--- config.mk ---
export PLATFORM = ihp-sg13g2
export DESIGN_NAME = register_file_16bit_32size_flat
export DESIGN_NICKNAME = d
export VERILOG_FILES = /design/src/rtl/register_file_16bit_32size_pkg.sv /design/src/rtl/register_file_16bit_32size_if.sv /design/src/rtl/register_file_16bit_32size_read_port.sv /design/src/rtl/register_file_16bit_32size.sv /design/src/flat_wrapper.sv
export SDC_FILE = /design/constraint.sdc
export NUM_CORES = 1
export LEC_CHECK = 0
export BUFFER_PORTS_ARGS = -buffer_cell sg13g2_buf_2
export CORE_AREA = 18 18 301 417
export CTS_CLUSTER_SIZE = 5
export DETAILED_ROUTE_END_ITERATION = 8
export DIE_AREA = 0 0 319 435
export PLACE_DENSITY = 0.67
export SLEW_MARGIN = 30
export SYNTH_ARGS = -nofsm -noshare
export SYNTH_HDL_FRONTEND = slang
export SYNTH_HIERARCHICAL = 1
export SYNTH_SLANG_ARGS = --single-unit
--- constraint.sdc ---
create_clock -name clk -period 14.6 [get_ports clk]
set_input_delay 2.92 -clock clk [delete_from_list [all_inputs] [get_ports clk]]
set_output_delay 2.92 -clock clk [all_outputs]
set_load 0.005 [all_outputs]
--- src/rtl/register_file_16bit_32size_pkg.sv ---
// Shared widths and types for the 32 x 16-bit register file.
package regfile_pkg;

    localparam int unsigned DATA_W = 16;
    localparam int unsigned DEPTH  = 32;
    localparam int unsigned ADDR_W = 5;

    typedef logic [ADDR_W-1:0] reg_addr_t;
    typedef logic [DATA_W-1:0] reg_data_t;

    // Whole register array flattened into one vector, register 0 in the low bits.
    typedef logic [DEPTH*DATA_W-1:0] reg_flat_t;

endpackage

--- src/rtl/register_file_16bit_32size_if.sv ---
// Datapath-side bus of the register file: write controls, two read addresses, two read results.
interface register_file_16bit_32size_if;
    import regfile_pkg::*;

    logic      mode;
    reg_addr_t write_address;
    reg_data_t write_value;
    reg_addr_t read_address1;
    reg_addr_t read_address2;
    reg_data_t read_value1;
    reg_data_t read_value2;

    // Decode/ALU side.
    modport master (
        output mode,
        output write_address,
        output write_value,
        output read_address1,
        output read_address2,
        input  read_value1,
        input  read_value2
    );

    // Register file side.
    modport slave (
        input  mode,
        input  write_address,
        input  write_value,
        input  read_address1,
        input  read_address2,
        output read_value1,
        output read_value2
    );

endinterface

--- src/rtl/register_file_16bit_32size_read_port.sv ---
// One combinational read port: DEPTH:1 mux of DATA_W-bit words.
module regfile_read_port
    import regfile_pkg::*;
(
    input  reg_flat_t arrayFlat,
    input  reg_addr_t address,
    output reg_data_t data
);

    // Select the addressed word; an X/Z address propagates X to the output.
    always_comb begin
        data = arrayFlat[address * DATA_W +: DATA_W];
    end

endmodule

--- src/rtl/register_file_16bit_32size.sv ---
// 32 x 16-bit register file: one synchronous write port, two combinational read ports.
module register_file_16bit_32size
    import regfile_pkg::*;
(
    input  logic clk,
    input  logic reset,
    register_file_16bit_32size_if.slave bus
);

    logic [DEPTH-1:0][DATA_W-1:0] regArray;
    reg_flat_t                    arrayFlat;

    // Reset clears everything at once; otherwise mode alone gates the single write per edge.
    // Register 0 is an ordinary register, not hardwired to zero.
    always_ff @(posedge clk or posedge reset) begin
        if (reset) begin
            regArray <= '0;
        end else if (bus.mode) begin
            regArray[bus.write_address] <= bus.write_value;
        end
    end

    // Reads see the stored array directly, so there is no same-cycle write bypass.
    always_comb begin
        arrayFlat = regArray;
    end

    regfile_read_port readPort1 (
        .arrayFlat (arrayFlat),
        .address   (bus.read_address1),
        .data      (bus.read_value1)
    );

    regfile_read_port readPort2 (
        .arrayFlat (arrayFlat),
        .address   (bus.read_address2),
        .data      (bus.read_value2)
    );

endmodule

--- src/flat_wrapper.sv ---
// flat-port wrapper written by rule: the top's interface ports become plain ports
module register_file_16bit_32size_flat import regfile_pkg::*;
  (clk, reset, bus_mode, bus_write_address, bus_write_value, bus_read_address1, bus_read_address2, bus_read_value1, bus_read_value2);
  register_file_16bit_32size_if bus_i ();
  input  logic clk;
  input  logic reset;
  input wire logic [$bits(bus_i.mode)-1:0] bus_mode;
  input wire logic [$bits(bus_i.write_address)-1:0] bus_write_address;
  input wire logic [$bits(bus_i.write_value)-1:0] bus_write_value;
  input wire logic [$bits(bus_i.read_address1)-1:0] bus_read_address1;
  input wire logic [$bits(bus_i.read_address2)-1:0] bus_read_address2;
  output wire logic [$bits(bus_i.read_value1)-1:0] bus_read_value1;
  output wire logic [$bits(bus_i.read_value2)-1:0] bus_read_value2;
  assign bus_i.mode = bus_mode;
  assign bus_i.write_address = bus_write_address;
  assign bus_i.write_value = bus_write_value;
  assign bus_i.read_address1 = bus_read_address1;
  assign bus_i.read_address2 = bus_read_address2;
  assign bus_read_value1 = bus_i.read_value1;
  assign bus_read_value2 = bus_i.read_value2;
  register_file_16bit_32size u_core (.clk(clk), .reset(reset), .bus(bus_i));
endmodule
==> flow_metrics.py, run 1 <==
metrics = {
    "outcome": {
        "status": "finished with violations",
        "failed_checks": "fanout limit",
    },
    "floorplanning": {
        "die_area_um2": 139000,
        "die_width_um": 319,
        "die_h_um": 435,
        "initial_core_util_pct": 49.5,
        "pin_count": 66,
        "taps": 0,
        "coreArea_um2": 112000,
        "rows": 105,
    },
    "yosys": {
        "syn_inst": 2523,
        "synth_xor_area_share_pct": 0,
        "synth-seq-area-share_pct": 45.1,
        "synth_nets": 2557,
        "yosys.area_share.simple_pct": 10.1,
        "synthesis.area_um2": 55600,
        "avgSynthCellArea_um2": 22.0,
        "ys_warn_count": 6,
        "synth-seq-cells": 512,
        "synth_compound_area_share_pct": 0.209,
        "synth_mux_area_share_pct": 35.9,
        "synth_comb_area_leader": "multiplexers",
        "synthDistinctLibCells": 27,
    },
    "worst_setup_path": {
        "ff2ff_setup_slack_ns": 14.12,
        "end_kind": "output pin",
        "r2r_end": "u_core/arrayFlat[64]",
        "startpoint": "bus_read_address2[0]",
        "path_max_fanout": 8,
        "cp-endpoint": "bus_read_value2[10]",
        "crit_arrival_ns": 5.15,
        "crit_type": "primary input to output pin",
        "start_kind": "primary input",
        "worstPathRequired_ns": 11.68,
        "r2r_cells": 1,
        "worstReg2RegStart": "u_core/arrayFlat[64]",
    },
    "timing": {
        "tns_ns": 0,
        "rsz0062_at_grt": "no",
        "worstMarginPinSlew_ns": 1.21,
        "hold_viol": 0,
        "fin_crit_ns": 8.07,
        "skew_ns": 0,
        "postLayoutSetupSlackWorst_ns": 6.53,
        "setup-violations-final": 0,
        "drv_fanout": 1,
        "holdWs_ns": 0.327,
        "maxSlewViolCount": 0,
        "maxSlewHeadroom_pct": 51.6,
        "max_freq_mhz": 124,
        "finalCritPeriodShare_pct": 55.3,
    },
    "routing": {
        "vias": 21700,
        "wl_metal2_um": 67000,
        "vias_per_cell": 7.63,
        "wl_per_cell_um": 44.9,
        "routed_wl_um": 128000,
        "drt-initial-drc-count": 1530,
        "postRouteAntennaNets": 0,
        "dr.pass1.iters": 5,
        "wl_metal3_um": 52900,
        "wl_metal4_um": 7580,
        "drc_errors": 0,
    },
    "power_and_ir_drop": {
        "powerDensity_nw_per_um2": 79.6,
        "p_leak_uw": 3.74,
        "power_uw": 4780,
        "peakVddDrop_v": 0.00263,
    },
    "cells_and_area": {
        "fin_util_pct": 53.5,
        "drive_gt1_share_pct": 7.53,
        "antenna_cells": 0,
        "final_common_cell": "mux2_1",
        "nets": 2868,
        "layout_common_cells": "1024 x mux2_1, 512 x dfrbpq_1, 469 x nor2_1",
        "area_delta_synth_final_pct": 8.03,
        "largest_reg_flops": 512,
    },
    "global_routing": {
        "grt_pass1_wl_um": 185000,
        "grt_pass1_vias": 21600,
        "antenna_found_initial": 4,
        "grt_usage_pct": 11.8,
        "grt_max_degree": 17,
        "overflow": 0,
    },
    "job": {
        "maxCapViolCount": 0,
    },
    "place": {
        "port_buffers": 65,
        "pre_cts_ws_ns": 6.56,
        "place_congestion": 0.478,
        "place_hpwl_um": 93900,
    },
    "clocking": {
        "cts.clk_slew.worst_paths_ns": 0.02,
        "clockBufferDepth": 3,
        "holdBufCountCts": 0,
        "cts_tree": "done",
        "cts_buffers": 120,
        "clock_latency_ns": 0.34,
        "post-cts-setup-buffer-count": 0,
        "cts_resized": 0,
        "cts_sinks": 512,
        "cts_root_buf": "buf_16",
        "h-tree-depth": 4,
    },
    "worst_hold_path": {
        "hp-class": "flip-flop to flip-flop",
    },
}
-- critical path: stages --
cell and delay (ns):
buf_2 0.13, buf_1 0.21, buf_1 0.27, buf_1 0.22, buf_1 0.25, buf_1 0.25
mux2_1 0.17, nor2_1 0.04, nor4_1 0.32, mux4_1 0.28, buf_2 0.09
-- stage by stage --
stage | cell area [um^2] | instances
global placement | 54200 | 2712
global route | 60000 | 2842
floorplan | 55600 | 2523
detailed placement | 54200 | 2712
CTS | 60000 | 2842
finish | 60000 | 2842
-- how the worst min path moves through the flow --
stage                               start                     to  slack [ns]  cells after the start
finish              u_core/arrayFlat[468]  u_core/arrayFlat[468]        0.33                      1
global route         u_core/arrayFlat[61]   u_core/arrayFlat[61]        0.34                      1
CTS                  u_core/arrayFlat[24]   u_core/arrayFlat[24]        0.33                      1
global placement    u_core/arrayFlat[104]  u_core/arrayFlat[104]        0.32                      1
detailed placement   u_core/arrayFlat[25]   u_core/arrayFlat[25]        0.32                      1
floorplan           u_core/arrayFlat[100]  u_core/arrayFlat[100]        0.31                      1
-- cells by family after synthesis --
| kind of cell | Yosys count |
|---|---|
| flops | 512 |
| buf+inv | 263 |
| simple gates | 676 |
| compound gates | 12 |
| mux | 1060 |
-- cell usage after synthesis (all sizes together) --
| master | number | area (um^2) |
|---|---|---|
| nand3 | 12 | 109 |
| nand2b | 17 | 192 |
| o21ai | 8 | 72.6 |
| nor4 | 115 | 1270 |
| mux4 | 36 | 1370 |
| nand2 | 9 | 79.8 |
| mux2 | 1024 | 18600 |
| nor2 | 471 | 3430 |
| nor2b | 12 | 116 |
| a22oi | 4 | 43.4 |
| or2 | 2 | 21.8 |
| and2 | 4 | 36.3 |
| nor3 | 20 | 181 |
| buf | 262 | 4800 |
| inv | 1 | 5.44 |
| dfrbpq | 512 | 25100 |
| nand4 | 5 | 54.4 |
| or4 | 9 | 131 |
-- where the power goes --
group,total [uW],internal [uW],switching [uW]
logic,575,344,231
clock network,1800,1280,518
registers,2400,2260,145
-- layout make-up --
| cell class | instances | area [um^2] |
|---|---|---|
| flip-flops and latches | 512 | 25100 |
| fillers | 5725 | 52200 |
| inverters | 1 | 5.44 |
| clock buffers | 130 | 5880 |
| multi-input cells | 1748 | 25700 |
| repair buffers | 451 | 3390 |
-- routing by layer --
metal / share of wire, % / up-vias / global-route usage, %
Metal1: - / 10100 / -
Metal2: 53 / 10700 / 30.9
Metal3: 41 / 924 / 17.3
Metal4: 5.9 / 12 / 0.646
Metal5: 0.043 / - / 0
Power figures use the tool's default switching activity.
==> inputs of run 2 (changes only) <==
--- a/config.mk
+++ b/config.mk
@@ -10,7 +10,7 @@
 export CTS_CLUSTER_SIZE = 5
 export DETAILED_ROUTE_END_ITERATION = 8
 export DIE_AREA = 0 0 319 435
-export PLACE_DENSITY = 0.67
+export PLACE_DENSITY = 0.7
 export SLEW_MARGIN = 30
 export SYNTH_ARGS = -nofsm -noshare
 export SYNTH_HDL_FRONTEND = slang
==> constraint.sdc (replaced) <==
create_clock -name clk -period 7.31 [get_ports clk]
set_input_delay 1.462 -clock clk [delete_from_list [all_inputs] [get_ports clk]]
set_output_delay 1.462 -clock clk [all_outputs]
set_load 0.005 [all_outputs]
==> run 2 against run 1 <==
- the run still ends with fanout limit unresolved
- cell area about the same
- combinational power increased by 100%
- clock power rose by 100%
- sequential share of layout area hardly changed
- via count increased by 1.5%
- first-iteration DRC count is 8.0% higher
==> flow_metrics.py, run 2 (synthesis results as in run 1) <==
metrics = {
    "outcome": {
        "status": "finished with violations",
        "failed_checks": "fanout limit",
    },
    "floorplanning": {
        "taps": 0,
        "initial_core_util_pct": 49.5,
        "coreArea_um2": 112000,
        "die_h_um": 435,
        "pin_count": 66,
        "die_width_um": 319,
        "die_area_um2": 139000,
        "rows": 105,
    },
    "worst_setup_path": {
        "crit_top_cell": "buf_1",
        "start_kind": "primary input",
        "end_kind": "output pin",
        "critPathTopFamily": "buffers and inverters",
        "path_cells": "buf_2 -> buf_1 -> buf_1 -> buf_1 -> buf_1 -> buf_1 -> buf_1 -> mux2_1 -> nor2_1 -> nor4_1 -> mux4_1 -> buf_2",
        "crit_type": "primary input to output pin",
        "crit_buf_inv": 8,
        "worstPathRequired_ns": 5.85,
        "max_stage_delay_ns": 0.25,
        "path_max_fanout": 8,
        "cpMaxStageDelayCell": "buf_1",
        "crit_arrival_ns": 3.64,
    },
    "power_and_ir_drop": {
        "peakVddDrop_v": 0.00334,
        "p_leak_uw": 3.74,
        "powerDensity_nw_per_um2": 160,
    },
    "cells_and_area": {
        "layout_common_cells": "1024 x mux2_1, 512 x dfrbpq_1, 469 x nor2_1",
        "antenna_cells": 0,
        "final_common_cell": "mux2_1",
        "largest_reg_flops": 512,
        "area_delta_synth_final_pct": 8.00,
        "fin_area_um2": 60000,
        "nets": 2865,
        "drive_gt1_share_pct": 7.68,
    },
    "global_routing": {
        "grt_pass1_vias": 21900,
        "antenna_found_initial": 0,
        "overflow": 0,
        "grt_pass1_wl_um": 186000,
        "grt_max_degree": 17,
        "grt_usage_pct": 11.9,
    },
    "place": {
        "place_hpwl_um": 95300,
        "place_congestion": 0.529,
        "port_buffers": 65,
        "placed_cell_area_um2": 54200,
    },
    "clocking": {
        "cts_root_buf": "buf_16",
        "h-tree-depth": 4,
        "post-cts-setup-buffer-count": 0,
        "cts_tree": "done",
        "cts_buffers": 120,
        "holdBufCountCts": 0,
        "cts_sinks": 512,
        "clockBufferDepth": 3,
        "clock_latency_ns": 0.34,
        "cts.clk_slew.worst_paths_ns": 0.02,
        "cts_resized": 0,
    },
    "routing": {
        "postRouteAntennaNets": 0,
        "vias_per_cell": 7.75,
        "dr.pass1.iters": 5,
        "drc_errors": 0,
        "drt-initial-drc-count": 1653,
        "wl_per_cell_um": 45.3,
        "routed_wl_um": 129000,
        "vias": 22000,
    },
    "worst_hold_path": {
        "hp-class": "flip-flop to flip-flop",
    },
    "timing": {
        "skew_ns": 0,
        "setup-violations-final": 0,
        "finalCritPeriodShare_pct": 69.9,
        "max_freq_mhz": 196,
        "hold_viol": 0,
        "tns_ns": 0,
        "worstMarginPinSlew_ns": 1.57,
        "maxSlewViolCount": 0,
        "drv_fanout": 1,
        "fin_crit_ns": 5.11,
        "rsz0062_at_grt": "no",
        "maxSlewHeadroom_pct": 37.4,
    },
    "job": {
        "maxCapViolCount": 0,
    },
}
==> run 2: cell count changes in the layout (fill, tap and decap cells not counted) <==
cell	before	now
buf_1	386	380
buf_2	65	68
inv_1	1	0
inv_2	0	1
==> run 2: through the flow <==
stage                     worst slack (ns)  cells  util, %  total power, uW  hold WS [ns]
final                                 2.20   2839     53.5             9580         0.327
after global routing                  2.07   2839     53.5             9810         0.337
after CTS                             2.24   2839     53.5             9550         0.329
after detailed placement              2.24   2709     48.3             5950         0.322
after global placement                2.32   2709     48.3             5910         0.318
after floorplan                       1.32   2523        -             5720         0.308
==> run 2: metal layers <==
layer / track usage, % / vias up / part of all wire (%) / wire length (um)
Metal1: - / 10000 / - / -
Metal2: 30.6 / 10900 / 51 / 66000
Metal3: 17.4 / 1042 / 41 / 53200
Metal5: 0 / - / 0.11 / 138
Metal4: 1.29 / 14 / 7.1 / 9160
==> run 2: cell type report <==
| class | instances | area [um^2] |
|---|---|---|
| Sequential cell | 512 | 25100 |
| Fill cell | 5742 | 52200 |
| Timing Repair Buffer | 448 | 3370 |
| Clock buffer | 130 | 5880 |
| Multi-Input combinational cell | 1748 | 25700 |
| Inverter | 1 | 7.26 |
==> run 2: path summary, 6_finish.rpt <==
check	start	to	slack, ns	cells past startpoint
max in group asynchronous	reset	u_core/arrayFlat[293]	4.15	9
hold reg to reg	u_core/arrayFlat[295]	u_core/arrayFlat[295]	0.33	1
setup / recovery	bus_read_address2[0]	bus_read_value2[10]	2.20	12
setup reg to reg	u_core/arrayFlat[189]	u_core/arrayFlat[189]	6.84	1
hold / removal	u_core/arrayFlat[295]	u_core/arrayFlat[295]	0.33	1
min in group asynchronous	reset	u_core/arrayFlat[461]	1.45	2
==> run 2: power by group <==
part,internal (uW),switching [uW]
Sequential,4510,291
Clock,2560,1050
Combinational,687,477
Total,7750,1820
